## config.mk

```make
export PLATFORM = asap7
export DESIGN_NAME = mem_stage
export DESIGN_NICKNAME = d
export VERILOG_FILES = /design/src/rtl/mem_stage.sv
export SDC_FILE = /design/constraint.sdc
export NUM_CORES = 1
export LEC_CHECK = 0
export BUFFER_PORTS_ARGS = -buffer_cell BUFx2_ASAP7_75t_R
export CAP_MARGIN = 20
export CORE_ASPECT_RATIO = 1.4
export CORE_MARGIN = 1
export CORE_UTILIZATION = 50
export CORNER = TC
export DETAILED_ROUTE_END_ITERATION = 7
export PLACE_DENSITY = 0.79
export SYNTH_ARGS = -nofsm -noshare
export SYNTH_HDL_FRONTEND = slang
export SYNTH_SLANG_ARGS = --single-unit
```

## constraint.sdc

```tcl
# times in ps, capacitances in fF
create_clock -name clk -period 300 [get_ports clk]
set_clock_uncertainty 5 [all_clocks]
set_input_delay 90 -clock clk [delete_from_list [all_inputs] [get_ports clk]]
set_output_delay 90 -clock clk [all_outputs]
set_load 1 [all_outputs]
```

## src/rtl/mem_stage.sv

```systemverilog
// Data-memory stage: single-outstanding load/store handshake with a bounded
// wait for mem_ack, alignment checking, and a held load register for write-back.
module mem_stage #(
    parameter int TIMEOUT = 16
) (
    input  logic        clk,
    input  logic        rst_n,
    input  logic [31:0] ALUOut,
    input  logic [31:0] StoreData,
    input  logic        MemRead,
    input  logic        MemWrite,
    input  logic        MemtoReg,
    output logic        mem_req,
    output logic        mem_we,
    output logic [31:0] mem_addr,
    output logic [31:0] mem_wdata,
    input  logic [31:0] mem_rdata,
    input  logic        mem_ack,
    output logic        stall,
    output logic [31:0] WBData,
    output logic        load_valid,
    output logic        mem_err
);

    typedef enum logic [1:0] {
        S_IDLE = 2'd0,
        S_REQ  = 2'd1,
        S_DONE = 2'd2,
        S_ERR  = 2'd3
    } state_t;

    state_t      r_state;
    state_t      w_next;
    logic [7:0]  r_cnt;
    logic [31:0] r_addr;
    logic [31:0] r_wdata;
    logic        r_we;
    logic [31:0] r_load;

    logic w_access;
    logic w_illegal;
    logic w_accept;
    logic w_timeout;

    assign w_access  = MemRead ^ MemWrite;
    assign w_illegal = (MemRead & MemWrite) | (w_access & (ALUOut[1:0] != 2'b00));
    assign w_accept  = (r_state == S_IDLE) & w_access & ~w_illegal;
    assign w_timeout = (r_cnt == 8'(TIMEOUT - 1));

    always_ff @(posedge clk or negedge rst_n) begin
        if (!rst_n) begin
            r_state <= S_IDLE;
        end else begin
            r_state <= w_next;
        end
    end

    // mem_ack takes priority over the timeout when both land on the same cycle
    always_comb begin
        w_next = r_state;
        case (r_state)
            S_IDLE: begin
                if (w_illegal) begin
                    w_next = S_ERR;
                end else if (w_access) begin
                    w_next = S_REQ;
                end
            end
            S_REQ: begin
                if (mem_ack) begin
                    w_next = S_DONE;
                end else if (w_timeout) begin
                    w_next = S_ERR;
                end
            end
            S_DONE:  w_next = S_IDLE;
            S_ERR:   w_next = S_IDLE;
            default: w_next = S_IDLE;
        endcase
    end

    always_ff @(posedge clk or negedge rst_n) begin
        if (!rst_n) begin
            r_cnt   <= 8'd0;
            r_addr  <= 32'd0;
            r_wdata <= 32'd0;
            r_we    <= 1'b0;
            r_load  <= 32'd0;
        end else begin
            if (w_accept) begin
                r_cnt   <= 8'd0;
                r_addr  <= ALUOut;
                r_wdata <= StoreData;
                r_we    <= MemWrite;
            end else if (r_state == S_REQ) begin
                if (mem_ack) begin
                    if (!r_we) begin
                        r_load <= mem_rdata;
                    end
                end else begin
                    r_cnt <= r_cnt + 8'd1;
                end
            end
        end
    end

    // Handshake outputs decode registered state only; nothing flows from mem_ack
    assign mem_req    = (r_state == S_REQ);
    assign mem_we     = (r_state == S_REQ) & r_we;
    assign mem_addr   = (r_state == S_REQ) ? r_addr  : 32'd0;
    assign mem_wdata  = (r_state == S_REQ) ? r_wdata : 32'd0;
    assign load_valid = (r_state == S_DONE) & ~r_we;
    assign mem_err    = (r_state == S_ERR);
    assign stall      = w_accept | (r_state == S_REQ);
    assign WBData     = MemtoReg ? r_load : ALUOut;

endmodule

```

==> impl_metrics.csv, run 1 <==
group,metric,value,unit
placed_design,place_area,101,um^2
floorplanning,die_area,210,um^2
drt,drt.antenna.violating_nets,0,
synthesis,async_flop_share,1.00,
clock_network,ctsRootBufferMaster,"BUFx4",
finish,drive_above_1_share,0.378,
power,power,2.21,mW
finish,final_area,110,um^2
clock_network,cts-buffers-inserted,9,
synthesis,avgSynthCellArea,0.151,um^2
placed_design,dpl.cell_count,929,
drt,drc,0,
drt,vias,5903,
floorplanning,die_h,16.7,um
status,violations,"setup timing",
sta,layout_setup_ws,-56.0,ps
power,powerDensity,20100,nW/um^2
clock_network,clk_pin_slew,33,ps
worst_setup_path,critPathMaxFanout,16,
hold_path,min_path_type,"primary input to asynchronous set/reset pin",
grt,grt_max_degree,54,
synthesis,synthCells,514,
synthesis,synth_area_leaders,"DFFASRHQNx1 (52%), NOR2x1 (18%), AO21x1 (11%)",
synthesis,synth.top_cell.area_share,0.522,
clock_network,hold_buffers,0,
finish,final_nets,954,
sta,slew_headroom,0.648,
synthesis,yosysMostFrequentCell,"NOR2x1",
synthesis,synth_cell_type_count,28,
finish,n_antenna_cell,0,
finish,area_growth_syn_to_layout,41.5,%
sta,fin_setup_tns,-3501,ps
sta,drv_slew,0,
power,vdd_ir_drop_max,8000,uV
power,leakage,80.2,nW
grt,grt_overflow,0,
sta,hold_viol_final,0,
worst_setup_path,critPathKind,"flop to output pin",
synthesis,syn-cell-area,77.7,um^2
sta,post-route-min-period,356,ps
synthesis,yosysWarnings,1,
synthesis,yosys-top-cells-count,"NOR2x1 (164), DFFASRHQNx1 (107), AO21x1 (96)",
run,cap_violations,0,
worst_setup_path,r2r_end,"r_wdata[6]$_DFFE_PN0P_",
placed_design,place_hpwl,1360,um
clock_network,clockBufferDepth,2,
placed_design,gp_congestion,0.554,
drt,post_drt_wl_per_cell,1.92,um
placed_design,place_ws,-11.3,ps
synthesis,synth_top_flop_cell,"DFFASRHQNx1",
worst_setup_path,cp.required,205,ps
sta,fmax,2810,MHz
drt,drt-total-wl,1850,um
sta,worstMarginPinSlew,113,ps
drt,viasPerCell,6.12,
finish,fill_cells,769,
grt,grt_pass1_wl,2830,um
floorplanning,num_io_pins,203,
sta,setup_viol,69,
placed_design,portBuffers,202,
sta,rsz0062_at_grt,"true",
worst_setup_path,worstPathArrival,261,ps
synthesis,ys_ff_latch,107,
grt,grt_use_total,0.106,
clock_network,clk_latency,68,ps
sta,holdWs,23.6,ps
status,status,"finished with violations",
clock_network,cts_tree,"done",
finish,fin_util,0.719,
synthesis,synth_top_area_cell,"DFFASRHQNx1",
worst_setup_path,rr_worst_depth,6,
worst_setup_path,rr_startpoint,"r_state[1]$_DFFE_PN0P_",
synthesis,yosysSeqAreaShare,0.522,
grt,first_global_vias,5747,
floorplanning,rows,54,
clock_network,clock_sinks,107,
worst_setup_path,r2r_setup_slack,22,ps
drt,first_iter_violations,109,
floorplanning,start_util,0.508,
sta,fin_crit_sh,1.19,
finish,fin_cells,965,
floorplanning,die_w,12.5,um
drt,firstDrtPassIters,3,
worst_setup_path,startpoint_type,"flop",
clock_network,htreeDepth,3,
floorplanning,core_area,153,um^2
worst_setup_path,endpoint_kind,"output pin",
cells by family after synthesis:
logic type,count (synthesis),synth area share
buffers and inverters,44,0.0477
other,1,0.000563
and+or+nand+nor,224,0.256
xor gates and xnor gates,3,0.00620
DFF,107,0.522
AOI/OAI and AO/OA,134,0.165
adders and majority gates,1,0.00169
worst max-delay path, stage by stage (launching register included):
cell,delay (ps)
DFFASRHQNx1,70
INVx2,18
NAND2x2,16
BUFx3,25
BUFx12f,22
NAND2x1,16
BUFx2,20
area by class of cell:
cell class	instances	area (um^2)	area share
Clock buffer	11	1.33	0.0121
Clock inverter	5	0.816	0.00743
Inverter	7	0.408	0.00372
Multi-Input combinational cell	362	35.2	0.321
Sequential cell	107	40.6	0.369
Tap cell	108	3.15	0.0287
Tie cell	107	4.68	0.0426
Timing Repair Buffer	257	23.6	0.215
Timing Repair inverter	1	0.0875	0.000796
registers in the layout, summed over array words and instances (netlist names):
signal and cells:
r_state 2, r_we 1, r_addr 32, r_wdata 32, r_cnt 8, r_load 32
placed cells by master (no fill, tap or decap):
cell,n
BUFx6f,19
BUFx3,70
INVx4,1
MAJx2,1
AND5x1,1
INVx2,1
OAI21x1,36
OR2x2,3
NOR2x1,133
BUFx10,4
DFFASRHQNx1,107
NOR2x2,32
OA211x2,2
NAND2x2,1
NAND2x1,35
OR5x1,2
INVx8,1
AND2x2,2
AND3x1,4
OR3x1,5
BUFx4f,3
OR4x2,1
TIEHIx1,107
NOR3x1,1
AO21x1,96
INVx3,1
CKINVDCx5p33,1
INVx1,4
BUFx12f,11
AND3x2,2
OR4x1,1
BUFx4,9
INVx5,1
AND4x1,1
XOR2x2,1
INVx6,3
BUFx2,152
XNOR2x2,2
report_power, final:
group | internal [mW] | switching, mW | leakage, nW | total [mW]
Combinational | 0.573 | 0.450 | 59.3 | 1.02
Clock | 0.0953 | 0.152 | 2.50 | 0.248
Sequential | 0.717 | 0.221 | 18.4 | 0.938
Total | 1.39 | 0.823 | 80.2 | 2.21
layer usage:
layer	track usage	vias to the layer above	wire (um)
M7	0	-	0
M3	0.219	394	945
M6	0	2	0
M4	0.0378	119	199
M2	0.220	3153	585
M5	0.0429	2	119
M1	-	2233	-
how the worst max path moves through the flow:
stage,from,end,slack [ps],depth (start not counted)
after detailed placement,MemRead,stall,-11,5
after floorplan,r_state[0]$_DFFE_PN0P_,mem_wdata[10],4,6
after global placement,MemRead,stall,-10,5
after global routing,r_state[0]$_DFFE_PN0P_,stall,-69,6
final,r_state[0]$_DFFE_PN0P_,stall,-56,6
after CTS,r_state[0]$_DFFE_PN0P_,mem_we,-55,6
repair_timing:
item | in CTS | in global routing
cloned | 10 | 4
pin swaps | 1 | 1
resized for setup | 97 | 39
setup buffers | 6 | 3
endpoints found under the setup margin | 94 | 100
No activity file was read; power rests on OpenSTA's default activity.
==> inputs of run 2 (changes only) <==
==> config.mk (replaced) <==
export PLATFORM = asap7
export DESIGN_NAME = mem_stage
export DESIGN_NICKNAME = d
export VERILOG_FILES = /design/src/rtl/mem_stage.sv
export SDC_FILE = /design/constraint.sdc
export NUM_CORES = 1
export LEC_CHECK = 0
export CAP_MARGIN = 20
export CORE_ASPECT_RATIO = 1.4
export CORE_MARGIN = 1
export CORE_UTILIZATION = 50
export CORNER = TC
export DETAILED_ROUTE_END_ITERATION = 7
export DONT_BUFFER_PORTS = 1
export PLACE_DENSITY = 0.68
export SYNTH_ARGS = -nofsm -noshare
export SYNTH_HDL_FRONTEND = slang
export SYNTH_SLANG_ARGS = --single-unit
==> run 2 against run 1 <==
The run still ends with setup timing unresolved. Sequential power is essentially flat. Combinational power shrank 22%. Design area shrank 18%. Final cell count shrank 24%. Non-clock buffer count shrank 228. Largest cell class unchanged.
==> impl_metrics.csv, run 2 (synthesis gave the netlist of run 1 again) <==
group,metric,value,unit
clock_network,clock_sinks,107,
clock_network,htreeDepth,3,
finish,fin_util,0.593,
drt,dr_wl_m4,218,um
clock_network,clk_pin_slew,32,ps
power,leakage,55.1,nW
sta,fin_crit_sh,1.12,
clock_network,ctsRootBufferMaster,"BUFx4",
floorplanning,core_area,153,um^2
finish,n_antenna_cell,0,
drt,drc,0,
placed_design,gp_congestion,0.559,
worst_setup_path,startpoint_type,"flop",
worst_setup_path,worstPathArrival,241,ps
worst_setup_path,critPathKind,"flop to output pin",
floorplanning,num_io_pins,203,
finish,final_common_cell,"NOR2x1",
clock_network,clockBufferDepth,2,
clock_network,clk_latency,67,ps
placed_design,place_hpwl,1190,um
grt,grt_use_total,0.0916,
drt,post_drt_wl_per_cell,2.21,um
worst_setup_path,endpoint,"mem_wdata[15]",
floorplanning,rows,54,
status,violations,"setup timing",
finish,regArea,40.6,um^2
sta,fin_setup_tns,-2124,ps
worst_setup_path,rr_startpoint,"r_state[1]$_DFFE_PN0P_",
drt,viasPerCell,6.67,
worst_setup_path,cp.required,205,ps
drt,first_iter_violations,127,
finish,fin_cells,736,
floorplanning,start_util,0.508,
drt,vias,4911,
drt,drt.antenna.violating_nets,0,
finish,drive_above_1_share,0.162,
power,vdd_ir_drop_max,7810,uV
drt,firstDrtPassIters,2,
placed_design,portBuffers,0,
sta,drv_slew,0,
worst_setup_path,rr_worst_depth,8,
grt,grt_overflow,0,
sta,post-route-min-period,336,ps
worst_setup_path,r2r_setup_slack,7,ps
drt,m2Wirelength,518,um
drt,drt-total-wl,1630,um
drt,wl_m3,769,um
floorplanning,die_area,210,um^2
grt,first_global_vias,4620,
sta,worstMarginPinSlew,282,ps
hold_path,min_path_type,"primary input to asynchronous set/reset pin",
finish,area_growth_syn_to_layout,16.7,%
finish,reg.largest.list,"r_addr: 32 flops, r_load: 32 flops, r_wdata: 32 flops",
sta,slew_headroom,0.119,
grt,grt_pass1_wl,2420,um
status,status,"finished with violations",
worst_setup_path,endpoint_kind,"output pin",
placed_design,place_area,84.1,um^2
sta,rsz0062_at_grt,"true",
clock_network,cts-buffers-inserted,9,
finish,final_nets,725,
floorplanning,die_h,16.7,um
sta,layout_setup_ws,-36.1,ps
finish,final_area,90.6,um^2
clock_network,cts_tree,"done",
finish,final_cell_mix,"NOR2x1 (128), DFFASRHQNx1 (107), TIEHIx1 (107)",
worst_setup_path,critPathMaxFanout,14,
run,cap_violations,0,
worst_setup_path,r2r_end,"r_load[6]$_DFFE_PN0P_",
grt,grt_max_degree,108,
finish,multiInputGateArea,35.5,um^2
power,powerDensity,21500,nW/um^2
placed_design,dpl.cell_count,706,
worst_setup_path,critPathLaunch,"r_state[0]$_DFFE_PN0P_",
sta,fmax,2970,MHz
sta,hold_viol_final,0,
placed_design,place_ws,20.4,ps
sta,setup_viol,69,
floorplanning,die_w,12.5,um
finish,fill_cells,793,
## run 2: cell types whose count changed in the layout (fill, tap and decap cells not counted), moves of 5 or more
cell	change
BUFx2	-150
BUFx3	-60
BUFx6f	-8
BUFx12f	-7
NOR2x1	-5
NOR2x2	+5
## run 2: worst min-delay path by stage
stage	end	slack [ps]	cells after the start
floorplan	r_addr[0]$_DFFE_PN0P_	55	1
global placement	r_addr[1]$_DFFE_PN0P_	57	1
detailed placement	r_addr[0]$_DFFE_PN0P_	57	1
CTS	r_load[24]$_DFFE_PN0P_	14	1
global route	r_load[26]$_DFFE_PN0P_	9	1
finish	r_addr[18]$_DFFE_PN0P_	12	1
## run 2: timing repair
action	in CTS	in global routing
setup endpoints to repair	68	82
endpoints found under the hold margin	107	0
cloned	4	2
pin swaps	1	6
setup buffers	5	3
hold buffers	1	0
## run 2: routing by layer
metal / global-route usage / part of all wire
M5: 0.0437 / 0.075
M3: 0.173 / 0.47
M6: 0 / 0
M4: 0.0549 / 0.13
M7: 0 / 0
M2: 0.184 / 0.32
## run 2: area by class of cell
class                      instances  share of cell area
sequential                       107               0.448
multi-input combinational        362               0.392
timing repair buffer              29              0.0528
tie                              107              0.0516
tap                              108              0.0348
clock buffer                      11              0.0117
clock inverter                     5             0.00515
inverter                           7             0.00434
## run 2: report_power, final
part | total (mW) | switching [mW] | leakage (nW) | internal, mW
Combinational | 0.799 | 0.390 | 34.9 | 0.409
Sequential | 0.938 | 0.220 | 18.4 | 0.718
Clock | 0.212 | 0.141 | 1.77 | 0.0704
Total | 1.95 | 0.751 | 55.1 | 1.20
## run 2: critical path, cell delays in order (launching register included)
cell,delay (ps)
DFFASRHQNx1,70
INVx2,18
NAND2x2,16
BUFx6f,25
BUFx12f,22
NOR2x1,16
## run 2: stage by stage
step                power [mW]  hold WS, ps
floorplan                 1.51         54.5
finish                    1.95         11.5
detailed placement        1.59         57.0
global placement          1.57         56.9
CTS                       1.91         14.1
global route              2.02         8.77
==> inputs of run 3 (changes only) <==
--- a/config.mk
+++ b/config.mk
@@ -10,6 +10,7 @@
 export CORE_MARGIN = 1
 export CORE_UTILIZATION = 50
 export CORNER = TC
+export CTS_BUF_LIST = BUFx4_ASAP7_75t_R BUFx8_ASAP7_75t_R
 export DETAILED_ROUTE_END_ITERATION = 7
 export DONT_BUFFER_PORTS = 1
 export PLACE_DENSITY = 0.68
==> constraint.sdc (replaced) <==
# times in ps, capacitances in fF
create_clock -name clk -period 410 [get_ports clk]
set_clock_uncertainty 5 [all_clocks]
set_input_delay 123 -clock clk [delete_from_list [all_inputs] [get_ports clk]]
set_output_delay 123 -clock clk [all_outputs]
set_load 1 [all_outputs]
==> run 3 against run 2 <==
The run now ends clean. Critical path depth fell by 1. Final cell count fell by 2.4%. Non-clock buffer count fell by 17. Utilization fell by 3.6 points. Routed wire length fell by 3.9%. Worst hold slack improved by 11 ps.
==> impl_metrics.csv, run 3 (synthesis gave the netlist of run 1 again) <==
group,metric,value,unit
status,status,"completed",
worst_setup_path,critPathKind,"flop to output pin",
worst_setup_path,r2r_setup_slack,107,ps
grt,m4_usage,0.0518,
grt,grt_pass1_wl,2410,um
finish,fin_cells,718,
drt,post_drt_wl_per_cell,2.18,um
grt,grt_overflow,0,
placed_design,portBuffers,0,
placed_design,gp_congestion,0.552,
floorplanning,die_area,210,um^2
placed_design,place_hpwl,1200,um
grt,grt_use_total,0.0903,
worst_setup_path,startpoint_type,"flop",
sta,holdWs,22.6,ps
power,power,1.30,mW
grt,m3_usage,0.164,
floorplanning,core_area,153,um^2
sta,drv_slew,0,
power,leakage,46.3,nW
finish,reg.largest.list,"r_addr: 32 flops, r_load: 32 flops, r_wdata: 32 flops",
worst_setup_path,critPathLaunch,"r_state[0]$_DFFE_PN0P_",
worst_setup_path,rr_startpoint,"r_state[1]$_DFFE_PN0P_",
finish,fill_cells,809,
sta,fin_setup_tns,0,ps
finish,final_nets,708,
clock_network,htreeDepth,3,
finish,drive_above_1_share,0.0721,
finish,area_growth_syn_to_layout,9.65,%
placed_design,dpl.cell_count,702,
clock_network,cts_setup_buffers,0,
run,cap_violations,0,
drt,vias,4767,
drt,firstDrtPassIters,2,
clock_network,cts-resized-gates,0,
clock_network,clk_latency,67,ps
floorplanning,rows,54,
drt,first_iter_violations,144,
sta,rsz0062_at_grt,"false",
clock_network,clockBufferDepth,2,
placed_design,place_ws,47.9,ps
sta,slew_headroom,0.466,
floorplanning,start_util,0.508,
grt,busiest_layer,"M2",
grt,grt_max_degree,108,
clock_network,cts_tree,"done",
sta,fin_crit_sh,0.973,
sta,layout_setup_ws,11.2,ps
power,vdd_ir_drop_max,4570,uV
clock_network,clock_sinks,107,
finish,n_antenna_cell,0,
drt,drt.antenna.violating_nets,0,
hold_path,min_path_type,"primary input to asynchronous set/reset pin",
grt,first_global_vias,4546,
worst_setup_path,cp.required,282,ps
drt,drc,0,
floorplanning,die_h,16.7,um
clock_network,hold_buffers,0,
power,powerDensity,15200,nW/um^2
drt,viasPerCell,6.64,
clock_network,ctsRootBufferMaster,"BUFx4",
sta,hold_viol_final,0,
sta,setup_viol,0,
drt,drt-total-wl,1570,um
clock_network,cts-buffers-inserted,9,
sta,fmax,2510,MHz
worst_setup_path,rr_worst_depth,6,
sta,worstMarginPinSlew,171,ps
worst_setup_path,worstPathArrival,271,ps
sta,post-route-min-period,399,ps
finish,final_cell_mix,"NOR2x1 (164), DFFASRHQNx1 (107), TIEHIx1 (107)",
floorplanning,num_io_pins,203,
finish,final_common_cell,"NOR2x1",
worst_setup_path,critPathMaxFanout,50,
grt,m2_usage,0.189,
clock_network,clk_pin_slew,31,ps
worst_setup_path,endpoint_kind,"output pin",
floorplanning,die_w,12.5,um
worst_setup_path,r2r_end,"r_addr[14]$_DFFE_PN0P_",
==> run 3: routing by layer <==
layer,up-vias,routed length (um)
M1,1740,-
M2,2540,521
M3,365,691
M4,116,224
M5,4,129
M6,2,0
M7,-,0
==> run 3: final cells by class <==
cell class	instances	area (um^2)	area share
clock inverter	5	0.481	0.00565
inverter	7	0.335	0.00394
timing repair buffer	12	1.57	0.0185
tie	107	4.68	0.0550
tap	108	3.15	0.0370
multi-input combinational	362	33.3	0.392
sequential	107	40.6	0.476
clock buffer	10	1.02	0.0120
==> run 3: where the power goes <==
| group | switching (mW) | internal (mW) | leakage, nW |
|---|---|---|---|
| Sequential | 0.144 | 0.525 | 18.4 |
| Clock | 0.103 | 0.0511 | 1.78 |
| Combinational | 0.241 | 0.232 | 26.1 |
==> run 3: worst max-delay path by stage <==
stage,endpoint,slack [ps],depth (start not counted)
finish,mem_addr[30],11,4
global route,mem_addr[30],3,4
CTS,mem_addr[30],7,3
detailed placement,stall,48,3
global placement,stall,49,3
floorplan,WBData[23],50,4
==> run 3: per-stage QoR <==
step | util | instance area, um^2
finish | 0.557 | 85.1
global route | 0.557 | 85.1
CTS | 0.557 | 85.1
detailed placement | 0.547 | 83.6
global placement | 0.547 | 83.6
floorplan | - | 82.3
==> run 3: critical path, cell delays in order, from the launching register on <==
cell and delay (ps):
DFFASRHQNx1 68, INVx2 16, NAND2x1 19, BUFx10 38
NOR2x1 31
